**config.mk**
```make
export PLATFORM = ihp-sg13g2
export DESIGN_NAME = mod_counter_ctrl_flat
export DESIGN_NICKNAME = d
export VERILOG_FILES = /design/src/rtl/mod_counter_ctrl_if.sv /design/src/rtl/mod_counter_ctrl.sv /design/src/flat_wrapper.sv
export SDC_FILE = /design/constraint.sdc
export NUM_CORES = 1
export LEC_CHECK = 0
export ABC_AREA = 1
export BUFFER_PORTS_ARGS = -buffer_cell sg13g2_buf_2
export CORE_AREA = 24 24 87 90
export CTS_CLUSTER_SIZE = 5
export DETAILED_ROUTE_END_ITERATION = 6
export DIE_AREA = 0 0 111 114
export HOLD_SLACK_MARGIN = 0.03
export PLACE_DENSITY = 0.73
export SETUP_SLACK_MARGIN = 0.1
export SYNTH_ARGS = -nofsm -noshare
export SYNTH_HDL_FRONTEND = slang
export SYNTH_SLANG_ARGS = --single-unit
```
**constraint.sdc**
```tcl
create_clock -name clk -period 1.6 [get_ports clk]
set_clock_uncertainty 0.15 [all_clocks]
set_input_delay 0.08 -clock clk [delete_from_list [all_inputs] [get_ports clk]]
set_output_delay 0.08 -clock clk [all_outputs]
set_load 0.005 [all_outputs]
```
**src/rtl/mod_counter_ctrl_if.sv**
```systemverilog
// Control/status bundle for mod_counter_ctrl.
// roll_cnt exists only when MOD_COUNTER_ROLL_CNT_EN is defined.
interface mod_counter_ctrl_if #(
  parameter int WIDTH = 7
`ifdef MOD_COUNTER_ROLL_CNT_EN
  , parameter int RCNT_WIDTH = 8
`endif
);
  logic             en;
  logic             start;
  logic             clear;
  logic             oneshot;
  logic             up;
  logic [WIDTH-1:0] max_val;
  logic [WIDTH-1:0] count;
  logic             roll;
  logic             busy;
  logic             done;
`ifdef MOD_COUNTER_ROLL_CNT_EN
  logic [RCNT_WIDTH-1:0] roll_cnt;

  modport master (output en, start, clear, oneshot, up, max_val,
                  input  count, roll, busy, done, roll_cnt);
  modport slave  (input  en, start, clear, oneshot, up, max_val,
                  output count, roll, busy, done, roll_cnt);
`else
  modport master (output en, start, clear, oneshot, up, max_val,
                  input  count, roll, busy, done);
  modport slave  (input  en, start, clear, oneshot, up, max_val,
                  output count, roll, busy, done);
`endif
endinterface

```
**src/rtl/mod_counter_ctrl.sv**
```systemverilog
// Runtime-modulus up/down counter with one-shot/free-run modes for ADC sample timing.
// Optional saturating roll event counter enabled by MOD_COUNTER_ROLL_CNT_EN.
//
// state  | meaning
// IDLE   | stopped, count held, busy=0 done=0
// RUN    | counting while en=1, busy=1
// DONE   | one-shot reached terminal, count held, done=1
module mod_counter_ctrl #(
  parameter int WIDTH      = 7,
  parameter bit AUTO_START = 1'b1
`ifdef MOD_COUNTER_ROLL_CNT_EN
  , parameter int RCNT_WIDTH = 8
`endif
) (
  input logic               clk,
  input logic               reset,
  mod_counter_ctrl_if.slave bus
);

  typedef enum logic [1:0] {
    S_IDLE = 2'd0,
    S_RUN  = 2'd1,
    S_DONE = 2'd2
  } state_t;

  state_t           state_q, state_d;
  logic [WIDTH-1:0] count_q, count_d;
  logic             busy_q, busy_d;
  logic             done_q, done_d;
  logic             at_term;
  logic [WIDTH-1:0] start_val;
  logic             roll;

  always_comb begin
    // >= rather than == so a max_val lowered below count still terminates
    at_term   = bus.up ? (count_q >= bus.max_val) : (count_q == '0);
    start_val = bus.up ? '0 : bus.max_val;
    roll      = (state_q == S_RUN) && bus.en && at_term;
    state_d   = state_q;
    count_d   = count_q;
    if (bus.clear) begin
      state_d = S_IDLE;
      count_d = '0;
    end else if (bus.start) begin
      state_d = S_RUN;
      count_d = start_val;
    end else if ((state_q == S_RUN) && bus.en) begin
      if (!at_term) begin
        count_d = bus.up ? (count_q + 1'b1) : (count_q - 1'b1);
      end else if (bus.oneshot) begin
        state_d = S_DONE;
      end else begin
        count_d = start_val;
      end
    end
    busy_d = (state_d == S_RUN);
    done_d = (state_d == S_DONE);
  end

  always_ff @(posedge clk or posedge reset) begin
    if (reset) begin
      state_q <= AUTO_START ? S_RUN : S_IDLE;
      count_q <= '0;
      busy_q  <= AUTO_START;
      done_q  <= 1'b0;
    end else begin
      state_q <= state_d;
      count_q <= count_d;
      busy_q  <= busy_d;
      done_q  <= done_d;
    end
  end

  assign bus.count = count_q;
  assign bus.roll  = roll;
  assign bus.busy  = busy_q;
  assign bus.done  = done_q;

`ifdef MOD_COUNTER_ROLL_CNT_EN
  logic [RCNT_WIDTH-1:0] roll_cnt_q, roll_cnt_d;

  always_comb begin
    roll_cnt_d = roll_cnt_q;
    if (bus.clear || bus.start) begin
      roll_cnt_d = '0;
    end else if (roll && (roll_cnt_q != '1)) begin
      roll_cnt_d = roll_cnt_q + 1'b1;
    end
  end

  always_ff @(posedge clk or posedge reset) begin
    if (reset) begin
      roll_cnt_q <= '0;
    end else begin
      roll_cnt_q <= roll_cnt_d;
    end
  end

  assign bus.roll_cnt = roll_cnt_q;
`endif

endmodule

```
**src/flat_wrapper.sv**
```systemverilog
// flat-port wrapper written by rule: the top's interface ports become plain ports
module mod_counter_ctrl_flat 
#(
  parameter int WIDTH      = 7,
  parameter bit AUTO_START = 1'b1

)
  (clk, reset, bus_en, bus_start, bus_clear, bus_oneshot, bus_up, bus_max_val, bus_count, bus_roll, bus_busy, bus_done);
  mod_counter_ctrl_if #(.WIDTH(WIDTH)) bus_i ();
  input logic clk;
  input logic reset;
  input wire logic [$bits(bus_i.en)-1:0] bus_en;
  input wire logic [$bits(bus_i.start)-1:0] bus_start;
  input wire logic [$bits(bus_i.clear)-1:0] bus_clear;
  input wire logic [$bits(bus_i.oneshot)-1:0] bus_oneshot;
  input wire logic [$bits(bus_i.up)-1:0] bus_up;
  input wire logic [$bits(bus_i.max_val)-1:0] bus_max_val;
  output wire logic [$bits(bus_i.count)-1:0] bus_count;
  output wire logic [$bits(bus_i.roll)-1:0] bus_roll;
  output wire logic [$bits(bus_i.busy)-1:0] bus_busy;
  output wire logic [$bits(bus_i.done)-1:0] bus_done;
  assign bus_i.en = bus_en;
  assign bus_i.start = bus_start;
  assign bus_i.clear = bus_clear;
  assign bus_i.oneshot = bus_oneshot;
  assign bus_i.up = bus_up;
  assign bus_i.max_val = bus_max_val;
  assign bus_count = bus_i.count;
  assign bus_roll = bus_i.roll;
  assign bus_busy = bus_i.busy;
  assign bus_done = bus_i.done;
  mod_counter_ctrl #(.WIDTH(WIDTH), .AUTO_START(AUTO_START)) u_core (.clk(clk), .reset(reset), .bus(bus_i));
endmodule
```
### Yosys cells after proc, flatten, opt, wreduce, memory -nomap -nowiden

Index checks and enable logic that the tools add are counted.

| cells by class | value |
|---|---|
| reduce and logical (&&, ||, !) cells | 5 |
| $lt $le $gt $ge | 1 |
| add/subtract/negate cells | 2 |
| muxes and demuxes | 13 |
| equality and inequality tests | 4 |

Operators by type and width:

| operator | number |
|---|---|
| $mux 7 | 7 |
| $mux 2 | 5 |
| $add 7x1->7 const B | 1 |
| $ge 7x7->1 | 1 |
| $logic_not 7->1 | 1 |
| $sub 7x1->7 const B | 1 |
| $eq 2x1->1 const B | 2 |
| $ne 4x4->1 const B | 1 |
| $reduce_bool 3->1 | 1 |
| $eq 2x2->1 const B | 1 |
| $logic_and 1x1->1 | 2 |
| $reduce_and 2->1 | 1 |
| $mux 1 | 1 |

| word-level totals | value |
|---|---|
| input bits | 14 |
| bits in registers | 11 |
| logic and storage cells | 29 |

### Depth between registers and ports, before layout

Gate-level depths: netlist (run 1).

| depth | value |
|---|---|
| depth in word-level cells | 7 |
| gate-level depth with buffers | 16 |
| depth with buffers taken out | 16 |

### Worst setup path after synthesis (run 1)

No wires, ideal clock.

| timing | value |
|---|---|
| path type | reg2reg |
| from | reg u_core.count_q[0] (netlist: u_core.bus.count[0]) |
| to | reg u_core.count_q[3] (netlist: u_core.bus.count[3]) |
| clock period less this slack | 1,256 ps |
| slack | 344 ps |
| path buffers | 0 |
| data arrival time | 988 ps |
| cell stages (with the launch flop) | 17 |
| required time | 1,332 ps |
| cells stage by stage | dfrbpq_1 > inv_4 > nand2_1 > nand2_1 > nand2_1 > nand2_1 > nand2_1 > nand2_1 > nand2_2 > nand2_2 > nand2_2 > nand2_2 > nand2_2 > nand2_2 > inv_8 > nand2_2 > nand2_2 |

| on the way | value |
|---|---|
| word-level cells in the longest chain between the ends | 6 |
| elaborated cells between the ends (all ways) | 12 |

RTL lines:

| item | RTL line | source |
|---|---|---|
| start: declaration | mod_counter_ctrl.sv:27 | `logic [WIDTH-1:0] count_q, count_d;` |
| start signal: assignment | mod_counter_ctrl.sv:68 | `count_q <= count_d;` |
| $sub 7x1->7 (tied with other cells) | mod_counter_ctrl.sv:49 | `count_d = bus.up ? (count_q + 1'b1) : (count_q - 1'b1);` |
| $mux 7 or $mux 1 (tied branches) | mod_counter_ctrl.sv:49, mod_counter_ctrl.sv:36 |  |
| $mux 7 | mod_counter_ctrl.sv:48 | `if (!at_term) begin` |
| $mux 7 | mod_counter_ctrl.sv:47 | `end else if ((state_q == S_RUN) && bus.en) begin` |
| $mux 7 | mod_counter_ctrl.sv:44 | `end else if (bus.start) begin` |
| $mux 7 | mod_counter_ctrl.sv:41 | `if (bus.clear) begin` |

Several ways; a longest one is shown, not always the timed one. The select of a mux whose other input is x is not followed.
A chain may end at the register's enable or synchronous reset.

### Final worst setup path (run 1)

| timing | value |
|---|---|
| from | reg u_core.count_q[0] (netlist: u_core.bus.count[0]) |
| to | reg u_core.count_q[6] (netlist: u_core.bus.count[6]) |

Same word-level chain as after synthesis.

==> flow_metrics.py, run 1 <==
metrics = {
    "floorplan": {
        "coreArea_mm2": 0.00380,
        "dieWidth_um": 111,
        "fp.dieH_um": 114,
        "taps": 0,
        "dieArea_mm2": 0.0127,
        "io_pins": 24,
        "initial_core_util_pct": 47.7,
        "num_rows": 16,
    },
    "synthesis": {
        "synth_comb_area_leader": "simple AND/OR/NAND/NOR gates",
        "synthTopCellsByCount": "39 x nand2_1, 22 x nand2_2, 17 x nand3_1",
        "syn_area_per_cell_um2": 12.3,
        "synth_area_mm2": 0.00181,
        "synth_cell_type_count": 24,
        "synth-main-ff-cell": "dfrbpq_1",
        "yosys_warnings": 1,
        "synth.area.mux_share_pct": 0,
        "synth-simple-area-share_pct": 47.5,
        "synth_nets": 162,
        "synth_seq_cells": 11,
        "synth_compound_gate_area_share_pct": 5.69,
        "yosys.area.top_type_share_pct": 29.7,
        "post-synth-top-count-cell": "nand2_1",
        "netlist_instances": 148,
        "yosysSeqAreaShare_pct": 29.7,
        "synthTopCellsByArea": "dfrbpq_1 30%, nand2_1 16%, nand2_2 13%",
        "synth_top_area_cell": "dfrbpq_1",
        "yosys.area_share.xor_xnor_pct": 7.20,
    },
    "clock_network": {
        "path_clk_slew_ns": 0.07,
        "root_buffer": "buf_2",
        "worstSkewPairLatency_ns": 0.16,
        "clkSinkCount": 11,
        "numCtsBuffers": 3,
        "htree_levels": 1,
        "cts_tree": "done",
        "clockBufferDepth": 2,
    },
    "placement": {
        "hpwl_mm": 3.17,
        "routabilityCongestion": 0.495,
        "port_buffers": 23,
    },
    "grt": {
        "grt_pass1_vias": 957,
        "overflow": 0,
        "grt_use_total_pct": 4.17,
        "antenna_found_initial": 0,
        "grt_max_degree": 9,
        "grt_pass1_wl_mm": 5.86,
    },
    "route": {
        "drc": 0,
        "viasPerCell": 5.50,
        "post_drt_wl_per_cell_um": 20.5,
        "drt_iter0_drc": 63,
        "dr_wl_metal4_um": 152,
        "vias": 1045,
        "first_pass_iters": 4,
        "drt-metal2-wl_mm": 2.16,
        "metal3WireLength_mm": 1.59,
        "ant_nets": 0,
        "wl_mm": 3.89,
    },
    "sta": {
        "finalCritPeriodShare_pct": 87.7,
        "tightest_slew_ns": 0.206,
        "fmax_mhz": 712,
        "fin_setup_tns_ns": 0,
        "slew_headroom_pct": 91.8,
        "post-route-min-period_ns": 1.40,
        "fin_hold_ws_ns": 0.0487,
        "hold_viol_final": 0,
        "setup-violations-final": 0,
        "maxSlewViolCount": 0,
        "rsz0062_at_grt": "false",
        "fanout_violations": 0,
    },
    "pwr": {
        "p_leak_nw": 113,
        "power_w": 0.000841,
        "ir_drop_uv": 4630,
        "p_per_area_mw_per_mm2": 387,
    },
    "finish": {
        "area_growth_pct": 19.9,
        "drive_above_1_share_pct": 36.8,
        "seqCellArea_um2": 548,
        "num_antenna_cells": 0,
        "nFillCells": 228,
        "final_nets": 205,
        "multiInputGateArea_mm2": 0.00110,
    },
    "critical_path": {
        "crit_slowest_cell": "dfrbpq_2",
        "crit_type": "reg2reg",
        "crit_family": "simple AND/OR/NAND/NOR gates",
        "startpoint_type": "register",
        "cpMostUsedCell": "nand2_2",
        "cp_cell_sequence": "buf_1, nor4_1, nand2b_2, nand2_2, inv_2, nand2_2, nand2_2, nand2_2, nand2_2, inv_8, nand2_2, nand2_2",
        "crit_buf_inv": 3,
        "cp.required_ns": 1.50,
        "critical_path_arrival_ns": 1.30,
        "slowest_delay_ns": 0.23,
        "end_kind": "register",
        "crit_fanout": 8,
    },
    "outcome": {
        "status": "finished clean",
    },
    "run": {
        "maxCapViolCount": 0,
    },
    "hold_path": {
        "hp-class": "in2async",
    },
}
-- routing by layer --
layer | share of wire [%] | vias up | GRT usage (%)
Metal3 | 41 | 34 | 6.17
Metal2 | 55 | 457 | 11.2
Metal1 | - | 554 | -
Metal4 | 3.9 | 0 | 0
Metal5 | 0 | - | 0
-- kinds of logic after synthesis --
logic type	count (synthesis)
AOI/OAI and AO/OA	9
buffers and inverters	23
xor gates and xnor gates	9
and+or+nand+nor	96
DFF	11
-- final timing paths --
kind / start / endpoint / slack [ns] / cells past startpoint
setup / recovery: u_core.bus.count[0]$_DFFE_PP0P_ / u_core.bus.count[6]$_DFFE_PP0P_ / 0.20 / 12
hold / removal: reset / u_core.bus.busy$_DFF_PP1_ / 0.05 / 2
setup reg to reg: u_core.bus.count[0]$_DFFE_PP0P_ / u_core.bus.count[6]$_DFFE_PP0P_ / 0.20 / 12
hold reg to reg: u_core.bus.count[3]$_DFFE_PP0P_ / u_core.bus.count[3]$_DFFE_PP0P_ / 0.20 / 2
max in group asynchronous: reset / u_core.bus.count[6]$_DFFE_PP0P_ / 0.98 / 3
min in group clk: bus_max_val[1] / u_core.bus.count[1]$_DFFE_PP0P_ / 0.05 / 5
-- flip-flops by register name, summed over array words and instances (netlist names) --
| name | cells |
|---|---|
| u_core.bus.done | 1 |
| u_core.bus.busy | 1 |
| u_core.state_q | 2 |
| u_core.bus.count | 7 |
-- what timing repair did --
action | CTS | global route
hold endpoints to repair | 4 | 0
endpoints found under the setup margin | 0 | 9
setup buffers | 0 | 10
hold buffers | 2 | 0
resized for setup | 0 | 5
-- report_power, final --
group	switching, W	internal, W
clock network	0.0000573	0.0000394
registers	0.0000254	0.000409
logic	0.000174	0.000136
total	0.000257	0.000585
-- area by class of cell --
type                    count  area share (%)
inverters                  22            7.17
clock buffers               3            1.25
multi-input cells         114            50.4
clock inverters             1           0.250
repair buffers             39            15.8
flip-flops and latches     11            25.2
-- metrics by stage --
| step | instances | utilization [%] | cell area [um2] | setup WS [ns] |
|---|---|---|---|---|
| after detailed placement | 174 | 53.3 | 2030 | 0.182 |
| after floorplan | 148 | - | 1810 | 0.344 |
| after global placement | 174 | 53.3 | 2030 | 0.219 |
| after CTS | 180 | 55.1 | 2090 | 0.161 |
| after global routing | 190 | 57.2 | 2180 | 0.0945 |
| final | 190 | 57.2 | 2180 | 0.196 |
-- cells in the final DEF, fill, tap and decap left out, types with 2 or more instances in the layout --
cell type,instances
inv_1,15
xor2_1,4
nand2_2,22
inv_4,3
nand2_1,39
nand3_1,17
inv_2,4
dfrbpq_1,6
dfrbpq_2,5
nor2_1,3
a22oi_1,3
o21ai_1,2
a21oi_2,3
buf_1,14
dlygate4sd3_1,2
nor2b_1,3
buf_2,26
xnor2_1,5
nor2_2,5
nand4_1,2
No activity file was read; power rests on OpenSTA's default activity.
==> inputs of run 2 (changes only) <==
Settings changed: BUFFER_PORTS_ARGS -buffer_cell sg13g2_buf_2 to -buffer_cell sg13g2_buf_1, GPL_TIMING_DRIVEN set to 0, PLACE_DENSITY 0.73 to 0.76.
Clock period 1.6 ns to 1.2 ns, I/O delays scaled along.
==> run 2 against run 1 <==
Against the previous run:
- the flow now finishes with violations (setup timing)
- die area did not move
- maximum frequency up 3.1%
- setup slack got worse by 0.36 ns
- sequential cell count is the same
- final area increased by 10%
- count of clock-buffer cells in the layout stayed put
- wire length is 14% higher
- non-clock buffer count is 17 higher
- sequential power is 34% higher
- core utilization up 5.9 points
- critical path type unchanged
==> flow_metrics.py, run 2 (synthesis results as in run 1) <==
metrics = {
    "critical_path": {
        "r2r_setup_slack_ns": -0.16,
        "rr_worst_depth": 16,
        "crit_fanout": 7,
        "end_kind": "register",
        "reg2reg_to": "u_core.bus.count[3]$_DFFE_PP0P_",
        "startpoint_type": "register",
        "cp-startpoint": "u_core.bus.count[2]$_DFFE_PP0P_",
        "rr_startpoint": "u_core.bus.count[2]$_DFFE_PP0P_",
        "cp.required_ns": 1.09,
        "crit_type": "reg2reg",
        "critical_path_arrival_ns": 1.26,
    },
    "grt": {
        "grt.busiest_layer": "Metal2",
        "use_metal4_pct": 0.347,
        "global_route.usage.metal2_pct": 14.2,
        "antenna_found_initial": 0,
        "grt_pass1_vias": 1119,
        "grt_max_degree": 9,
        "grt_use_total_pct": 4.85,
        "grt_use_metal3_pct": 6.05,
        "overflow": 0,
        "grt_pass1_wl_mm": 6.83,
    },
    "sta": {
        "rsz0062_at_grt": "true",
        "hold_viol_final": 0,
        "fanout_violations": 0,
        "fin_setup_tns_ns": -1.55,
        "setup_slack_ns": -0.162,
        "finalCritPeriodShare_pct": 114,
        "slew_headroom_pct": 92.0,
        "maxSlewViolCount": 0,
        "tightest_slew_ns": 0.202,
        "fin_hold_ws_ns": 0.0354,
        "post-route-min-period_ns": 1.36,
        "setup-violations-final": 12,
        "fmax_mhz": 734,
    },
    "clock_network": {
        "path_clk_slew_ns": 0.06,
        "htree_levels": 1,
        "root_buffer": "buf_2",
        "clkSinkCount": 11,
        "worstSkewPairLatency_ns": 0.16,
        "cts_tree": "done",
        "clockBufferDepth": 2,
        "numCtsBuffers": 3,
    },
    "pwr": {
        "p_int_w": 0.000816,
        "p_comb_share_pct": 40.4,
        "p_clk_share_pct": 10.4,
        "p_per_area_mw_per_mm2": 495,
        "switchingPower_w": 0.000373,
        "seqPwrFrac_pct": 49.1,
        "power.switching_fraction_pct": 31.4,
        "power_w": 0.00119,
        "ir_drop_uv": 8130,
        "p_leak_nw": 103,
    },
    "floorplan": {
        "initial_core_util_pct": 47.7,
        "dieWidth_um": 111,
        "dieArea_mm2": 0.0127,
        "fp.dieH_um": 114,
        "io_pins": 24,
        "num_rows": 16,
        "coreArea_mm2": 0.00380,
        "taps": 0,
    },
    "route": {
        "viasPerCell": 5.77,
        "drt_iter0_drc": 141,
        "wl_mm": 4.45,
        "post_drt_wl_per_cell_um": 21.5,
        "first_pass_iters": 4,
        "vias": 1195,
        "ant_nets": 0,
        "drc": 0,
    },
    "finish": {
        "final_core_util_pct": 63.1,
        "drive_above_1_share_pct": 32.4,
        "nFillCells": 202,
        "final_nets": 222,
        "largest_reg_flops": 7,
        "final_cell_area_mm2": 0.00240,
        "layout_commonest_cell": "buf_1",
        "area_growth_pct": 32.2,
        "num_antenna_cells": 0,
        "mostFrequentLayoutCells": "46 x buf_1, 31 x nand2_2, 30 x nand2_1, 17 x nand3_1, 14 x inv_1",
    },
    "hold_path": {
        "hp-class": "in2reg",
        "worstHoldEndpoint": "u_core.state_q[1]$_DFF_PP0_",
        "worstHoldStart": "bus_oneshot",
        "hold_depth": 5,
    },
    "run": {
        "maxCapViolCount": 0,
    },
    "placement": {
        "dpl_cell_area_mm2": 0.00202,
        "hpwl_mm": 3.26,
        "port_buffers": 23,
        "routabilityCongestion": 0.492,
    },
    "outcome": {
        "violations": "setup timing",
        "status": "finished with violations",
    },
}
-- run 2: timing repair --
item | CTS | global route
hold buffers | 5 | 0
setup buffers | 20 | 4
pin swaps | 9 | 8
hold endpoints to repair | 9 | 0
setup endpoints to repair | 12 | 12
gates resized for setup | 8 | 8
-- run 2: metal layers --
layer | vias to the layer above | routed length (um)
Metal3 | 70 | 1620
Metal5 | - | 0
Metal1 | 589 | -
Metal4 | 0 | 388
Metal2 | 536 | 2440
-- run 2: critical path, stage by stage, from the launching register on --
cell and delay, ns:
dfrbpq_2 0.22, inv_4 0.04, nor2_2 0.03, nor2_2 0.07, nand2_2 0.05, nand2_2 0.04
nand2_2 0.06, nand2_2 0.04, nand2_2 0.07, nand2_2 0.04, nand2_2 0.06, nand2_2 0.04
nand2_2 0.05, nand2_2 0.05, buf_8 0.08, nand3_1 0.11, nand2_2 0.05
-- run 2: power groups by stage --
stage	logic [W]	clock network, W	registers [W]
finish	0.000481	0.000124	0.000584
global route	0.000531	0.000144	0.000586
CTS	0.000445	0.000126	0.000583
detailed placement	0.000363	0	0.000603
global placement	0.000347	0	0.000598
floorplan	0.000269	0	0.000592
-- run 2: worst max path at each step --
stage | to | slack [ns] | depth (start not counted)
2_1_floorplan | u_core.bus.count[6]$_DFFE_PP0P_ | -0.01 | 12
3_3_place_gp | u_core.bus.count[6]$_DFFE_PP0P_ | -0.17 | 11
3_5_place_dp | u_core.bus.count[6]$_DFFE_PP0P_ | -0.29 | 14
4_1_cts | u_core.bus.count[0]$_DFFE_PP0P_ | -0.1 | 16
5_1_grt | bus_roll | -0.26 | 12
6_report | u_core.bus.count[3]$_DFFE_PP0P_ | -0.16 | 16
-- run 2: layout make-up --
type,count,area [um2],share of cell area (%)
multi-input combinational,114,1150,47.8
sequential,11,552,23.0
timing repair buffer,55,486,20.3
inverter,22,158,6.58
clock buffer,3,27.2,1.13
buffer,1,23.6,0.983
clock inverter,1,5.44,0.227
-- run 2: metrics by stage --
stage               instances  setup WS [ns]
floorplan                 148        -0.0112
global placement          171         -0.173
detailed placement        174         -0.294
CTS                       203        -0.0999
global route              207         -0.259
finish                    207         -0.162
==> inputs of run 3 (changes only) <==
Settings changed: REMOVE_ABC_BUFFERS set to 1.
==> run 3 against run 2 <==
Against the previous run:
- the flow still finishes with violations (setup timing)
- final area is 0.23% lower
- non-clock buffer count fell by 1
- sequential power barely moved
- total power is 0.89% lower
- sequential share of layout area grew 0.052 points
- global-route usage decreased by 0.23 points
- setup slack gained 0.032 ns
- critical endpoint is now u_core.bus.count[4]$_DFFE_PP0P_
==> flow_metrics.py, run 3 (synthesis results as in run 1) <==
metrics = {
    "outcome": {
        "status": "finished with violations",
        "violations": "setup timing",
    },
    "finish": {
        "area_growth_pct": 31.9,
        "mostFrequentLayoutCells": "43 x buf_1, 31 x nand2_1, 30 x nand2_2, 17 x nand3_1, 14 x inv_1",
        "num_antenna_cells": 0,
        "layout_commonest_cell": "buf_1",
        "nFillCells": 194,
        "final_nets": 221,
        "final_core_util_pct": 62.9,
        "largest_reg_flops": 7,
        "seqCellArea_um2": 552,
        "final_cell_area_mm2": 0.00239,
        "multiInputGateArea_mm2": 0.00115,
        "drive_above_1_share_pct": 33.0,
    },
    "route": {
        "vias": 1140,
        "ant_nets": 0,
        "wl_mm": 4.38,
        "drt_iter0_drc": 80,
        "post_drt_wl_per_cell_um": 21.3,
        "first_pass_iters": 4,
        "viasPerCell": 5.53,
        "drc": 0,
    },
    "pwr": {
        "p_leak_nw": 107,
        "ir_drop_uv": 5430,
        "p_per_area_mw_per_mm2": 492,
    },
    "grt": {
        "grt_max_degree": 9,
        "grt_use_total_pct": 4.62,
        "global_route.usage.metal2_pct": 13.5,
        "use_metal4_pct": 0.231,
        "antenna_found_initial": 0,
        "grt_use_metal3_pct": 5.88,
        "overflow": 0,
        "grt_pass1_wl_mm": 6.43,
        "grt.busiest_layer": "Metal2",
        "grt_pass1_vias": 1040,
    },
    "sta": {
        "fanout_violations": 0,
        "fmax_mhz": 752,
        "slew_headroom_pct": 91.7,
        "rsz0062_at_grt": "true",
        "fin_setup_tns_ns": -1.35,
        "maxSlewViolCount": 0,
        "setup-violations-final": 12,
        "tightest_slew_ns": 0.208,
        "hold_viol_final": 0,
        "finalCritPeriodShare_pct": 111,
        "setup_slack_ns": -0.131,
        "post-route-min-period_ns": 1.33,
    },
    "floorplan": {
        "fp.dieH_um": 114,
        "initial_core_util_pct": 47.7,
        "num_rows": 16,
        "coreArea_mm2": 0.00380,
        "io_pins": 24,
        "dieWidth_um": 111,
        "taps": 0,
        "dieArea_mm2": 0.0127,
    },
    "placement": {
        "hpwl_mm": 3.09,
        "routabilityCongestion": 0.486,
        "dpl_cell_area_mm2": 0.00198,
        "port_buffers": 23,
        "dp_slack_ns": -0.370,
    },
    "critical_path": {
        "crit_type": "reg2reg",
        "critical_path_arrival_ns": 1.24,
        "cp.required_ns": 1.10,
        "crit_fanout": 7,
        "startpoint_type": "register",
        "end_kind": "register",
    },
    "clock_network": {
        "numCtsBuffers": 3,
        "root_buffer": "buf_2",
        "worstSkewPairLatency_ns": 0.17,
        "cts_tree": "done",
        "clockBufferDepth": 2,
        "path_clk_slew_ns": 0.06,
        "clkSinkCount": 11,
        "htree_levels": 1,
    },
    "hold_path": {
        "hp-class": "in2reg",
    },
    "run": {
        "maxCapViolCount": 0,
    },
}
==> run 3: cell count changes in the layout (fill, tap and decap cells not counted) <==
cell	change
nor2b_2	+1
dlygate4sd3_1	+1
buf_8	-1
buf_2	+1
nand2_1	+1
nand2_2	-1
buf_1	-3
buf_4	+1
nor2b_1	-1
==> run 3: worst max-delay path, cell delays in order, from the launching register on <==
cell and delay, ns:
dfrbpq_2 0.21, inv_4 0.04, nor2_2 0.03, nor2_2 0.06
nand2_2 0.06, nand2_2 0.04, nand2_2 0.05, nand2_2 0.04
nand2_2 0.06, a21oi_2 0.15, nand3_1 0.12, nand2_1 0.06
nand3_1 0.10, nand2_2 0.04
==> run 3: layer usage <==
| layer | routed length [um] | vias to the layer above | part of all wire (%) |
|---|---|---|---|
| Metal3 | 1630 | 46 | 37 |
| Metal4 | 241 | 0 | 5.5 |
| Metal5 | 0 | - | 0 |
| Metal1 | - | 589 | - |
| Metal2 | 2510 | 505 | 57 |
==> run 3: final timing paths <==
kind	start	end	slack, ns	cells after the start
max in group asynchronous	reset	u_core.bus.count[1]$_DFFE_PP0P_	0.25	4
max reg2reg	u_core.bus.count[2]$_DFFE_PP0P_	u_core.bus.count[4]$_DFFE_PP0P_	-0.13	13
min	bus_max_val[6]	u_core.bus.count[6]$_DFFE_PP0P_	0.04	5
min reg2reg	u_core.bus.count[6]$_DFFE_PP0P_	u_core.bus.count[6]$_DFFE_PP0P_	0.21	2
max	u_core.bus.count[2]$_DFFE_PP0P_	u_core.bus.count[4]$_DFFE_PP0P_	-0.13	13
min in group asynchronous	reset	u_core.bus.done$_DFF_PP0_	0.37	3
==> run 3: cell type report <==
cell class | instances | area share (%)
repair buffers | 55 | 21.1
multi-input cells | 114 | 47.9
clock inverters | 1 | 0.227
flip-flops and latches | 11 | 23.0
clock buffers | 3 | 1.14
inverters | 22 | 6.60
==> run 3: where the power goes <==
group	internal, W	total (W)	switching (W)
registers	0.000549	0.000581	0.0000324
clock network	0.0000524	0.000126	0.0000737
logic	0.000211	0.000470	0.000259
total	0.000812	0.00118	0.000365
==> run 3: repair_timing <==
item                                   4_1_cts  5_1_grt
resized for setup                           15       10
setup buffers                               13       10
endpoints found under the hold margin        9        0
hold buffers                                 6        0
setup endpoints to repair                   12       12
pin swaps                                    4       13
==> run 3: metrics by stage <==
| step | instances | power (W) | hold slack, ns |
|---|---|---|---|
| after floorplan | 147 | 0.000846 | 0.0475 |
| after global placement | 170 | 0.000931 | 0.137 |
| after detailed placement | 173 | 0.000948 | 0.127 |
| after CTS | 196 | 0.00114 | 0.0325 |
| after global routing | 206 | 0.00125 | 0.0337 |
| final | 206 | 0.00118 | 0.0363 |
